**config.mk**
```make
export PLATFORM = ihp-sg13g2
export DESIGN_NAME = multi_beam_thresh
export DESIGN_NICKNAME = d
export VERILOG_FILES = /design/src/rtl/multi_beam_thresh.sv
export SDC_FILE = /design/constraint.sdc
export NUM_CORES = 1
export LEC_CHECK = 0
export ABC_AREA = 1
export ABC_CLOCK_PERIOD_IN_PS = 2100
export BUFFER_PORTS_ARGS = -buffer_cell sg13g2_buf_4
export CORE_MARGIN = 30
export CORE_UTILIZATION = 52
export CTS_CLUSTER_SIZE = 8
export DETAILED_ROUTE_END_ITERATION = 7
export MAX_ROUTING_LAYER = Metal4
export PLACE_DENSITY = 0.8
export SYNTH_ARGS = -nofsm -noshare
export SYNTH_HDL_FRONTEND = slang
export SYNTH_SLANG_ARGS = --single-unit
```
**constraint.sdc**
```tcl
create_clock -name clk_i -period 2.1 [get_ports clk_i]
set_input_delay 0.42 -clock clk_i [delete_from_list [all_inputs] [get_ports clk_i]]
set_output_delay 0.42 -clock clk_i [all_outputs]
set_load 0.03 [all_outputs]
```
**src/rtl/multi_beam_thresh.sv**
```systemverilog
// multi_beam_thresh: N-beam threshold trigger for the beamformer back end.
// Each beam adds its two inputs, keeps a running sum over the last WINDOW
// samples and fires when that sum strictly exceeds the beam's active
// threshold. Thresholds are staged one at a time and committed together.
// An optional holdoff limits how often each beam can fire.
module multi_beam_thresh #(
    parameter int NBEAMS       = 2,
    parameter int IN_WIDTH     = 17,
    parameter int THRESH_WIDTH = 18,
    parameter int WINDOW       = 2,
    parameter int HOLDOFF      = 0,
    localparam int AW          = (NBEAMS > 1) ? $clog2(NBEAMS) : 1,
    localparam int WSUM_WIDTH  = IN_WIDTH + 1 + $clog2(WINDOW)
) (
    input  logic                       clk_i,
    input  logic                       rst_ni,
    input  logic [NBEAMS*IN_WIDTH-1:0] beam_in0_i,
    input  logic [NBEAMS*IN_WIDTH-1:0] beam_in1_i,
    input  logic [THRESH_WIDTH-1:0]    thresh_i,
    input  logic [AW-1:0]              thresh_addr_i,
    input  logic                       thresh_wr_i,
    input  logic                       update_i,
    output logic [NBEAMS-1:0]          trigger_o
);

    localparam int SW = IN_WIDTH + 1;

    logic [THRESH_WIDTH-1:0] stagingReg [NBEAMS];
    logic [THRESH_WIDTH-1:0] activeReg  [NBEAMS];

    // Threshold banks: writes land in staging (addresses past the last beam
    // match no entry and are dropped); update copies the pre-write staging
    // values into the active bank.
    always_ff @(posedge clk_i or negedge rst_ni) begin
        if (!rst_ni) begin
            for (int b = 0; b < NBEAMS; b++) begin
                stagingReg[b] <= '1;
                activeReg[b]  <= '1;
            end
        end else begin
            for (int b = 0; b < NBEAMS; b++) begin
                if (update_i) begin
                    activeReg[b] <= stagingReg[b];
                end
                if (thresh_wr_i && (thresh_addr_i == AW'(b))) begin
                    stagingReg[b] <= thresh_i;
                end
            end
        end
    end

    genvar gb;
    generate
        for (gb = 0; gb < NBEAMS; gb++) begin : gBeam
            logic [SW-1:0]         sumReg;
            logic [SW-1:0]         histReg [WINDOW];
            logic [WSUM_WIDTH-1:0] winReg;
            logic                  hit;
            logic                  trigReg;

            // First stage: pair sum, one bit wider so it never overflows.
            always_ff @(posedge clk_i or negedge rst_ni) begin
                if (!rst_ni) begin
                    sumReg <= '0;
                end else begin
                    sumReg <= SW'(beam_in0_i[gb*IN_WIDTH +: IN_WIDTH])
                            + SW'(beam_in1_i[gb*IN_WIDTH +: IN_WIDTH]);
                end
            end

            // Second stage: running window sum. The history holds exactly the
            // samples currently in the window, so adding the newest and
            // dropping the oldest keeps winReg equal to their total (for
            // WINDOW=1 this reduces to winReg = sumReg).
            always_ff @(posedge clk_i or negedge rst_ni) begin
                if (!rst_ni) begin
                    for (int k = 0; k < WINDOW; k++) begin
                        histReg[k] <= '0;
                    end
                    winReg <= '0;
                end else begin
                    histReg[0] <= sumReg;
                    for (int k = 1; k < WINDOW; k++) begin
                        histReg[k] <= histReg[k-1];
                    end
                    winReg <= winReg + WSUM_WIDTH'(sumReg)
                            - WSUM_WIDTH'(histReg[WINDOW-1]);
                end
            end

            assign hit = (winReg > WSUM_WIDTH'(activeReg[gb]));

            if (HOLDOFF == 0) begin : gLevel
                // Free-running compare: the trigger simply follows the hit.
                always_ff @(posedge clk_i or negedge rst_ni) begin
                    if (!rst_ni) begin
                        trigReg <= 1'b0;
                    end else begin
                        trigReg <= hit;
                    end
                end
            end else begin : gHoldoff
                localparam int CW = $clog2(HOLDOFF + 1);

                typedef enum logic {
                    IDLE = 1'b0,
                    HOLD = 1'b1
                } holdState_e;

                holdState_e    state;
                holdState_e    stateNext;
                logic [CW-1:0] cnt;
                logic [CW-1:0] cntNext;
                logic          trigNext;

                // Holdoff state, counter and trigger registers.
                always_ff @(posedge clk_i or negedge rst_ni) begin
                    if (!rst_ni) begin
                        state   <= IDLE;
                        cnt     <= '0;
                        trigReg <= 1'b0;
                    end else begin
                        state   <= stateNext;
                        cnt     <= cntNext;
                        trigReg <= trigNext;
                    end
                end

                // Fire once on a hit, then ignore hits until the counter
                // runs out; the cycle it reaches zero is still ignored.
                always_comb begin
                    stateNext = state;
                    cntNext   = cnt;
                    trigNext  = 1'b0;
                    case (state)
                        IDLE: begin
                            if (hit) begin
                                trigNext  = 1'b1;
                                cntNext   = CW'(HOLDOFF);
                                stateNext = HOLD;
                            end
                        end
                        HOLD: begin
                            cntNext = cnt - CW'(1);
                            if (cnt == CW'(1)) begin
                                stateNext = IDLE;
                            end
                        end
                        default: begin
                            stateNext = IDLE;
                            cntNext   = '0;
                        end
                    endcase
                end
            end

            assign trigger_o[gb] = trigReg;
        end
    endgenerate

endmodule

```
Word level (Yosys, flattened, before mapping) --
Index checks and enable logic that the tools add are counted.
Cells by class: $add $sub $neg 6, magnitude comparators 2, bitwise gates (word level) 1, reductions and logical operators 2
Operators with widths (number):
- adder 19 x 18 -> 19 bit | 2
- greater-than comparator 19 x 18 -> 1 bit | 2
- subtractor 19 x 18 -> 19 bit | 2
- adder 17 x 17 -> 18 bit | 2
- logical AND 1 bit | 2
- inverter 1 bit | 1
Storage, ports and cells: bits in registers 220, input bits 91, output and inout port bits 2, word-level logic and storage cells 25

Longest topological paths before layout --
Gate-level depths: netlist of the first run.
depth after elaboration 2, gate-level depth with buffers 27, depth with buffers taken out 27

Worst setup path after synthesis of the first run --
No wires, ideal clock.
kind input to register, start input port beam_in1_i[18], end register gBeam[1].sumReg[16], library setup time 0.120 ns, data arrival time 1.877 ns, data required time 1.980 ns, setup slack 0.104 ns, stages on the path 24, buffers on the path 0, cell sequence xor2_1 > inv_1 > o21ai_1 > nand2_1 > nand2_2 > nand2_2 > nand2_2 > nand2_1 > nand3_1 > nand3_1 > nand2_2 > nand2_2 > nand2b_2 > nand3_1 > nand2_2 > nand2_2 > nand2b_2 > nand3_1 > nand3_1 > nand3_1 > nand2b_2 > nand2_1 > nand2_1 > nand2_1
Between the ends: cells in the longest elaborated chain, start to end 1
RTL lines:
- from (decl) | RTL line 18 | input logic [NBEAMS*IN_WIDTH-1:0] beam_in1_i,
- adder 17 x 17 -> 18 bit | RTL line 67 | + SW'(beam_in1_i[gb*IN_WIDTH +: IN_WIDTH]);
- to (signal assigned) | RTL line 66 | sumReg <= SW'(beam_in0_i[gb*IN_WIDTH +: IN_WIDTH])
- to (decl) | RTL line 55 | logic [SW-1:0] sumReg;
Every way passes these cells. A chain may end at the register's enable or synchronous reset.

Worst setup path after layout of the first run --
start register gBeam[1].sumReg[1], end register gBeam[1].winReg[15]
Between the ends: cells in the longest elaborated chain, start to end 2
RTL lines:
- adder 19 x 18 -> 19 bit | RTL line 86 | winReg <= winReg + WSUM_WIDTH'(sumReg)
- subtractor 19 x 18 -> 19 bit | RTL line 87 | - WSUM_WIDTH'(histReg[WINDOW-1]);
- to (signal assigned) | RTL line 86
- to (decl) | RTL line 57 | logic [WSUM_WIDTH-1:0] winReg;
Every way passes these cells.

==> results of run 1 <==
## cell usage in the layout (no fill, tap or decap), drive strengths merged
cell / synthesis / final
nand3: 38 / 38
or2: 10 / 10
a21oi: 55 / 55
and4: 1 / 1
a221oi: 2 / 2
and2: 4 / 4
nand3b: 4 / 4
buf: 19 / 225
a22oi: 9 / 9
nand4: 3 / 3
nor3: 3 / 3
dfrbpq: 220 / 220
nor2: 80 / 80
xor2: 37 / 37
nor4: 5 / 5
inv: 98 / 99
xnor2: 102 / 102
a21o: 3 / 3
nand2: 262 / 262
nor2b: 71 / 71
o21ai: 102 / 102
nand2b: 29 / 29
mux2: 12 / 12
or4: 1 / 1
## worst min path at each step
stage	from	slack (ps)	to
global placement	gBeam[0].histReg[19]$_DFF_PN0_	180	gBeam[0].histReg[1]$_DFF_PN0_
floorplan	gBeam[0].histReg[18]$_DFF_PN0_	180	gBeam[0].histReg[0]$_DFF_PN0_
finish	gBeam[0].histReg[18]$_DFF_PN0_	190	gBeam[0].histReg[0]$_DFF_PN0_
CTS	gBeam[0].histReg[35]$_DFF_PN0_	190	gBeam[0].histReg[17]$_DFF_PN0_
global route	gBeam[0].histReg[18]$_DFF_PN0_	190	gBeam[0].histReg[0]$_DFF_PN0_
detailed placement	gBeam[1].histReg[31]$_DFF_PN0_	180	gBeam[1].histReg[13]$_DFF_PN0_
## sequential cells by signal, summed over array words and instances (netlist names)
| signal | cells |
|---|---|
| gBeam.winReg | 38 |
| gBeam.sumReg | 36 |
| stagingReg | 36 |
| gBeam.trigReg | 2 |
| gBeam.histReg | 72 |
| activeReg | 36 |
## per-layer routing
layer	up-vias	part of all wire, %	GRT usage (%)
Metal5	-	0	-
Metal1	4333	-	-
Metal2	3227	58	15.0
Metal3	77	40	8.68
Metal4	0	2.0	0
## worst max-delay path: cells and delay by family (launching register included)
family | cells | cell delay [ps]
XOR/XNOR | 3 | 300
AND/OR/NAND/NOR | 15 | 1050
flip-flops | 1 | 200
AO/OA/AOI/OAI | 3 | 350
## power by group
part,internal (uW),switching (uW)
clock network,2100,1120
registers,7050,411
logic,2200,2490
total,11400,4020
## stage by stage
stage	total power [uW]	setup slack (ps)	util, %	instance area, um^2
3_5_place_dp	11800	-132	57.1	21300
6_report	15400	65.8	61.6	23000
5_1_grt	16200	-116	61.6	23000
4_1_cts	15100	6.38	60.8	22700
3_3_place_gp	11600	-56.7	57.1	21300
2_1_floorplan	10900	104	-	19500
## kinds of logic after synthesis
family | count (synthesis) | synth area share [%]
DFF | 220 | 55.2
buffers and inverters | 117 | 3.46
muxes | 12 | 1.11
and+or+nand+nor | 511 | 21.7
AOI/OAI and AO/OA | 171 | 8.17
xor gates and xnor gates | 139 | 10.3
## final cells by class
class	instances	area (um^2)
Inverter	98	535
Multi-Input combinational cell	833	8140
Sequential cell	220	10800
Timing Repair Buffer	192	2100
Fill cell	1828	14300
Clock buffer	33	1390
Clock inverter	1	10.9
## timing repair
item / CTS / global route
hold buffers: 0 / 0
setup endpoints to repair: 0 / 11
gates resized for setup: 0 / 26
setup buffers: 0 / 25
==> flow_summary_export.csv, run 1 <==
group,metric,value,unit
detailed_routing,wl_per_cell,21.0,um
synthesis,synthCells,1170,
detailed_routing,drtIter0Drc,266,
worst_setup_path,cpPeakStageDelay,200,ps
finish,stdcell_count,1377,
min_path,hold-path-cell-count,0,
floorplanning,die_w,254,um
global_route,grt_pass1_vias,7761,
clock_network,clockBufferDepth,3,
placement,place.gp.congestion,0.638,
floorplanning,initial_utilization,52.4,%
clock_network,cts-root-buf,"buf_8",
placement,dpl.cell_count,1318,
floorplanning,die_y,254,um
worst_setup_path,cp_max_fo,4,
synthesis,synthMostInstantiatedCell,"dfrbpq_1",
power,peakVddDrop,20.9,mV
global_route,grt_start_max_net_pins,9,
sta,hold_ws,189,ps
sta,fanout_violations,0,
sta,min_period_over_period,96.9,%
clock_network,numCtsBuffers,33,
synthesis,synth_cell_types,30,
worst_setup_path,path_cells,"xnor2_1, nand2_2, o21ai_1, xor2_1, o21ai_1, nand2_2, nand2_2, nand2_2, nand2_2, nand3_1, nand2b_2, nand2_2, nand2_2, nand2_2, o21ai_1, nand3_1, nand2_2, nand3_1, nand2_2, nand2_2, xnor2_1",
sta,tightest_slew,297,ps
synthesis,yosys_warnings,1,
worst_setup_path,worstSetupPathType,"reg2reg",
sta,fmax,0.492,GHz
detailed_routing,drc_errors,0,
floorplanning,core,37300,um^2
clock_network,clkTransAtPathRegs,30,ps
synthesis,ys_ff_latch,220,
worst_setup_path,crit_end,"gBeam[1].winReg[15]$_DFF_PN0_",
worst_setup_path,worstPathArrival,2210,ps
sta,fin_crit,2030,ps
synthesis,synth_common_cells,"dfrbpq_1, nand2_1, o21ai_1, xnor2_1, inv_1",
detailed_routing,viasPerCell,5.55,
floorplanning,die_area,64400,um^2
outcome,run_status,"completed",
detailed_routing,wl_metal2,16.8,mm
sta,rsz0062_at_grt,"true",
min_path,hp-class,"reg2reg",
worst_setup_path,cp_common_cell,"nand2_2",
sta,setup_viol,0,
floorplanning,rows,51,
synthesis,synth.area.top_cells,"dfrbpq_1, nand2_1, xnor2_1, o21ai_1, nor2b_1",
placement,port_buffers,92,
worst_setup_path,r2r_start,"gBeam[1].sumReg[1]$_DFF_PN0_",
power,power_density,670,nW/um^2
floorplanning,taps,0,
synthesis,synth_sequential_area_ratio,55.2,%
detailed_routing,drt-total-wl,28.9,mm
sta,final.setup.tns,0,ps
worst_setup_path,worstSetupStartpointType,"register",
detailed_routing,vias,7637,
worst_setup_path,r2r.worst_path.cells,21,
global_route,track_usage,7.95,%
finish,syn2layout_area_growth,17.6,%
clock_network,htree_levels,2,
flow_run,drv_cap,0,
global_route,antenna_found_initial,0,
placement,dp_hpwl,22.6,mm
clock_network,clk_latency,300,ps
detailed_routing,metal3_length,11.6,mm
worst_setup_path,r2r-end,"gBeam[1].winReg[15]$_DFF_PN0_",
detailed_routing,metal4_length,572,um
finish,nNetsFinal,1469,
clock_network,cts_tree,"built",
synthesis,synth_ff_type,"dfrbpq_1",
worst_setup_path,crit_path_end_kind,"register",
global_route,grt_overflow_total,0,
worst_setup_path,required,2280,ps
synthesis,syn_avg_cell_area,16.7,um^2
clock_network,clock_sinks,220,
sta,drv_slew,0,
synthesis,synth.top_cell.area_share,55.2,%
synthesis,syn-cell-area,19500,um^2
floorplanning,ios,93,
synthesis,yosysTopAreaCell,"dfrbpq_1",
worst_setup_path,reg2reg_slack,70,ps
finish,drive_gt1_share,15.0,%
detailed_routing,dr.pass1.iters,4,
detailed_routing,postRouteAntennaNets,0,
worst_setup_path,critPathLaunch,"gBeam[1].sumReg[1]$_DFF_PN0_",
global_route,grt_first_pass_wirelength,45.9,mm
finish,num_antenna_cells,0,
sta,slew_headroom,88.1,%
power,p_leak,1.07,uW
worst_setup_path,critPathSlowestCell,"dfrbpq_2",
sta,finalHoldViolations,0,
synthesis,syn-num-nets,1261,
sta,fin_worst_skew,6.23,ps
Note: power is estimated with default switching activity, not from simulation.
==> run 2, diff against run 1 <==
- ABC_CLOCK_PERIOD_IN_PS: 2100 -> 2350
- PLACE_DENSITY: 0.8 -> 0.77
- clock period: 2.1 -> 2.35 ns (I/O delays scaled with it)
==> run 2 against run 1 <==
Compared with the run above: cell area decreased by 1.5%; largest cell class unchanged; sequential power decreased by 11%; sequential cell count unchanged; final cell count decreased by 2.5%; critical path depth increased by 4; highest routed layer unchanged.
==> flow_summary_export.csv, run 2 (same netlist as run 1, synthesis figures left out) <==
group,metric,value,unit
placement,dpl.cell_count,1307,
clock_network,cts_resized,0,
finish,stdcell_count,1343,
sta,hold_ws,191,ps
sta,rsz0062_at_grt,"false",
finish,final_common_cell,"dfrbpq_1",
sta,setup_viol,0,
worst_setup_path,crit_path_end_kind,"register",
finish,syn2layout_area_growth,15.8,%
placement,dp_hpwl,22.3,mm
global_route,grt_start_max_net_pins,9,
detailed_routing,dr.pass1.iters,4,
worst_setup_path,reg2reg_slack,270,ps
clock_network,clkTransAtPathRegs,30,ps
sta,fanout_violations,0,
worst_setup_path,cp_max_fo,4,
worst_setup_path,cpLargestDelayFamily,"simple AND/OR/NAND/NOR gates",
finish,fill_cells,1884,
global_route,grt_overflow_total,0,
worst_setup_path,critPathSlowestCell,"dfrbpq_1",
sta,tightest_slew,382,ps
outcome,run_status,"completed",
sta,finalHoldViolations,0,
floorplanning,core,37300,um^2
worst_setup_path,critPathLaunch,"gBeam[1].sumReg[1]$_DFF_PN0_",
finish,max_flop_register,"gBeam.histReg",
clock_network,htree_levels,2,
floorplanning,rows,51,
global_route,antenna_found_initial,0,
finish,regArea,10800,um^2
power,power_density,594,nW/um^2
finish,final_core_util,60.6,%
floorplanning,taps,0,
floorplanning,initial_utilization,52.4,%
clock_network,clock_sinks,220,
global_route,grt_first_pass_wirelength,45.5,mm
power,p_leak,1.08,uW
min_path,hp-class,"reg2reg",
finish,layout_common_cells,"dfrbpq_1, nand2_1, xnor2_1, o21ai_1, inv_1",
detailed_routing,drtIter0Drc,243,
sta,fin_crit,2080,ps
sta,slew_headroom,84.8,%
global_route,track_usage,7.87,%
floorplanning,die_area,64400,um^2
detailed_routing,drc_errors,0,
flow_run,drv_cap,0,
detailed_routing,wl_per_cell,20.8,um
clock_network,clockBufferDepth,3,
sta,drv_slew,0,
worst_setup_path,cpPeakStageDelay,220,ps
finish,nNetsFinal,1435,
floorplanning,ios,93,
worst_setup_path,r2r.worst_path.cells,25,
sta,fmax,0.481,GHz
detailed_routing,postRouteAntennaNets,0,
clock_network,cts_tree,"built",
worst_setup_path,crit_cells,25,
finish,multi_input_area,8080,um^2
placement,port_buffers,92,
worst_setup_path,worstPathArrival,2250,ps
finish,reg_top3,"gBeam.histReg: 72 flops, gBeam.winReg: 38 flops",
power,peakVddDrop,10.1,mV
finish,num_antenna_cells,0,
clock_network,cts-root-buf,"buf_8",
clock_network,numCtsBuffers,33,
worst_setup_path,cp_common_cell,"nand2_2",
detailed_routing,drt-total-wl,27.9,mm
floorplanning,die_y,254,um
global_route,grt_pass1_vias,7683,
worst_setup_path,crit_buf_inv,0,
finish,drive_gt1_share,13.8,%
worst_setup_path,r2r-end,"gBeam[1].winReg[18]$_DFF_PN0_",
detailed_routing,vias,7434,
floorplanning,die_w,254,um
finish,largest_register_ff_count,72,
sta,min_period_over_period,88.5,%
detailed_routing,viasPerCell,5.54,
placement,place.gp.congestion,0.620,
clock_network,clk_latency,300,ps
sta,fin_worst_skew,3.27,ps
worst_setup_path,required,2530,ps
worst_setup_path,worstSetupStartpointType,"register",
worst_setup_path,crit_end,"gBeam[1].winReg[18]$_DFF_PN0_",
worst_setup_path,worstSetupPathType,"reg2reg",
worst_setup_path,r2r_start,"gBeam[1].sumReg[1]$_DFF_PN0_",
## run 2: changes by cell type in the layout (fill, tap and decap cells not counted), sizes merged
cell	before	now
buf	225	191
## run 2: how the worst min path moves through the flow
stage	start	to	slack [ps]	cells past startpoint
6_report	gBeam[0].histReg[32]$_DFF_PN0_	gBeam[0].histReg[14]$_DFF_PN0_	190	0
4_1_cts	gBeam[1].histReg[33]$_DFF_PN0_	gBeam[1].histReg[15]$_DFF_PN0_	190	0
3_5_place_dp	gBeam[0].histReg[31]$_DFF_PN0_	gBeam[0].histReg[13]$_DFF_PN0_	180	0
3_3_place_gp	gBeam[0].histReg[19]$_DFF_PN0_	gBeam[0].histReg[1]$_DFF_PN0_	180	0
5_1_grt	gBeam[1].histReg[33]$_DFF_PN0_	gBeam[1].histReg[15]$_DFF_PN0_	190	0
2_1_floorplan	gBeam[0].histReg[18]$_DFF_PN0_	gBeam[0].histReg[0]$_DFF_PN0_	180	0
## run 2: worst reg2reg max path: cells and delay by family, from the launching register on
family / cells / stage delay, ps
compound gates: 2 / 230
xor+xnor: 2 / 240
flops: 1 / 220
simple gates: 21 / 1250
## run 2: cell type report
class,instances,share of cell area [%]
multi-input cells,833,35.7
inverters,98,2.37
repair buffers,158,8.06
clock buffers,33,6.14
clock inverters,1,0.0481
flip-flops and latches,220,47.7
## run 2: routing by layer
metal	vias to the layer above	global-route usage [%]	wire length, um
Metal1	4256	-	-
Metal2	3138	14.8	16400
Metal3	40	8.62	11300
Metal4	0	0	224
Metal5	-	-	0
## run 2: stage by stage
| step | area [um^2] | worst slack (ps) | total power, uW | TNS, ps |
|---|---|---|---|---|
| after detailed placement | 21200 | -69.1 | 10500 | -191 |
| final | 22600 | 271 | 13400 | 0 |
| after global placement | 21200 | 6.84 | 10400 | 0 |
| after global routing | 22600 | 14.9 | 14100 | 0 |
| after CTS | 22600 | 215 | 13500 | 0 |
| after floorplan | 19500 | 304 | 9760 | 0 |
## run 2: report_power, final
group / internal (uW) / switching, uW
clock network: 1880 / 1000
registers: 6290 / 362
logic: 1800 / 2090
## run 2: timing repair
item,CTS,global route
setup endpoints to repair,0,3
hold buffers,0,0
hold endpoints to repair,0,0
setup buffers,0,2
==> run 3, diff against run 2 <==
- PLACE_DENSITY: 0.77 -> 0.79
==> run 3 against run 2 <==
Compared with the run above: sequential cell count stayed put; critical path depth is 1 lower; clock skew is 3.6 ps higher; clock power hardly changed; critical path type is now in2reg; critical endpoint is now gBeam[1].sumReg[15]$_DFF_PN0_; largest cell class unchanged; largest power group unchanged.
==> flow_summary_export.csv, run 3 (same netlist as run 1, synthesis figures left out) <==
group,metric,value,unit
worst_setup_path,worstSetupStartpointType,"primary input",
min_path,hp-class,"reg2reg",
sta,slew_headroom,86.6,%
sta,finalHoldViolations,0,
placement,port_buffers,92,
detailed_routing,drtIter0Drc,273,
clock_network,postCtsSetupBuffers,0,
floorplanning,ios,93,
clock_network,clkTransAtPathRegs,30,ps
finish,num_antenna_cells,0,
worst_setup_path,crit_path_end_kind,"register",
worst_setup_path,worstSetupPathType,"in2reg",
sta,fin_worst_skew,6.85,ps
power,combPwrFrac,28.7,%
flow_run,drv_cap,0,
finish,fill_cells,1865,
clock_network,numCtsBuffers,33,
power,power_density,594,nW/um^2
min_path,hold-path-cell-count,0,
clock_network,cts_tree,"built",
finish,max_flop_register,"gBeam.histReg",
global_route,track_usage,8.16,%
min_path,worstHoldStart,"gBeam[0].histReg[18]$_DFF_PN0_",
finish,nNetsFinal,1429,
floorplanning,taps,0,
worst_setup_path,r2r_start,"gBeam[1].sumReg[1]$_DFF_PN0_",
worst_setup_path,cp_max_fo,3,
sta,drv_slew,0,
worst_setup_path,r2r-end,"gBeam[1].winReg[15]$_DFF_PN0_",
floorplanning,initial_utilization,52.4,%
power,p_leak,1.08,uW
detailed_routing,vias,7501,
power,clockPowerShare,21.5,%
placement,placed_cell_area,21200,um^2
clock_network,clockBufferDepth,3,
floorplanning,core,37300,um^2
sta,setup_viol,0,
floorplanning,rows,51,
finish,regArea,10800,um^2
global_route,grt_first_pass_wirelength,46.8,mm
finish,final_common_cell,"dfrbpq_1",
detailed_routing,postRouteAntennaNets,0,
finish,syn2layout_area_growth,15.5,%
worst_setup_path,r2r.worst_path.cells,21,
placement,dp_hpwl,23.0,mm
detailed_routing,drc_errors,0,
min_path,min_to,"gBeam[0].histReg[0]$_DFF_PN0_",
global_route,grt_start_max_net_pins,9,
global_route,antenna_found_initial,0,
global_route,grt_pass1_vias,7688,
detailed_routing,viasPerCell,5.61,
clock_network,clk_latency,300,ps
sta,fanout_violations,0,
worst_setup_path,reg2reg_slack,280,ps
sta,fmax,0.479,GHz
power,peakVddDrop,12.4,mV
sta,tightest_slew,337,ps
global_route,grt_overflow_total,0,
power,p_sw_share,25.6,%
floorplanning,die_area,64400,um^2
clock_network,cts-root-buf,"buf_8",
sta,fin_crit,2090,ps
detailed_routing,drt-total-wl,28.8,mm
finish,stdcell_count,1337,
floorplanning,die_w,254,um
detailed_routing,wl_per_cell,21.5,um
finish,multi_input_area,8080,um^2
finish,final_core_util,60.5,%
clock_network,ctsHoldBuffers,0,
worst_setup_path,worstPathArrival,2270,ps
finish,drive_gt1_share,13.6,%
power,p_seq_share,49.7,%
placement,dpl.cell_count,1302,
sta,rsz0062_at_grt,"false",
clock_network,clock_sinks,220,
clock_network,htree_levels,2,
power,net-switching-power,3440,uW
clock_network,cts_resized,0,
worst_setup_path,required,2540,ps
finish,final_area,22600,um^2
placement,place.gp.congestion,0.621,
detailed_routing,dr.pass1.iters,4,
finish,reg_top3,"gBeam.histReg: 72 flops, gBeam.winReg: 38 flops",
finish,largest_register_ff_count,72,
sta,min_period_over_period,88.8,%
floorplanning,die_y,254,um
outcome,run_status,"completed",
finish,layout_common_cells,"dfrbpq_1, nand2_1, xnor2_1, o21ai_1, inv_1",
power,p_int,9960,uW
[run 3: metal layers]
metal	up-vias	GRT usage, %	routed length, um
Metal1	4252	-	-
Metal2	3135	15.4	16700
Metal3	114	8.91	11600
Metal4	0	0.0199	574
Metal5	-	-	0
[run 3: worst max-delay path by stage]
stage                                          endpoint                          start  cells after the start
after CTS                 gBeam[1].winReg[15]$_DFF_PN0_   gBeam[1].sumReg[1]$_DFF_PN0_                     21
after floorplan           gBeam[1].sumReg[16]$_DFF_PN0_                 beam_in1_i[18]                     24
after global placement    gBeam[1].sumReg[16]$_DFF_PN0_                 beam_in1_i[18]                     25
final                     gBeam[1].sumReg[15]$_DFF_PN0_                 beam_in1_i[18]                     24
after global routing      gBeam[1].winReg[17]$_DFF_PN0_  gBeam[1].histReg[1]$_DFF_PN0_                     23
after detailed placement  gBeam[1].sumReg[15]$_DFF_PN0_                 beam_in0_i[18]                     24
[run 3: cell type report]
class / count / share of cell area (%)
clock buffer: 33 / 6.15
clock inverter: 1 / 0.0483
inverter: 98 / 2.37
multi-input combinational: 833 / 35.8
sequential: 220 / 47.8
timing repair buffer: 152 / 7.86
[run 3: power groups by stage]
| stage | clock [uW] | combinational, uW | sequential, uW |
|---|---|---|---|
| 2_1_floorplan | 0 | 3180 | 6580 |
| 3_3_place_gp | 0 | 3670 | 6680 |
| 3_5_place_dp | 0 | 3830 | 6710 |
| 4_1_cts | 2930 | 3850 | 6680 |
| 5_1_grt | 3050 | 4330 | 6750 |
| 6_report | 2890 | 3850 | 6660 |
[run 3: metrics by stage]
| step | setup WS [ps] | power [uW] | hold slack, ps | setup TNS, ps |
|---|---|---|---|---|
| final | 263 | 13400 | 190 | 0 |
| after global routing | 1.79 | 14100 | 192 | 0 |
| after global placement | 41.8 | 10400 | 184 | 0 |
| after floorplan | 304 | 9760 | 184 | 0 |
| after detailed placement | -55.8 | 10500 | 184 | -133 |
| after CTS | 241 | 13500 | 189 | 0 |
[run 3: critical path, cell delays in order]
cell,delay (ps)
buf_4,70
xor2_1,130
inv_1,50
o21ai_1,110
nand2_1,80
nand2_2,60
nand2_2,50
nand2_2,50
nand2_1,50
nand3_1,70
nand3_1,90
nand2_2,50
nand2_2,50
nand2b_2,40
nand3_1,90
nand2_2,70
nand2_2,60
nand2b_2,40
nand3_1,180
nand2_2,80
nand2_1,60
nand3_1,60
nand3_1,110
nor2b_1,100
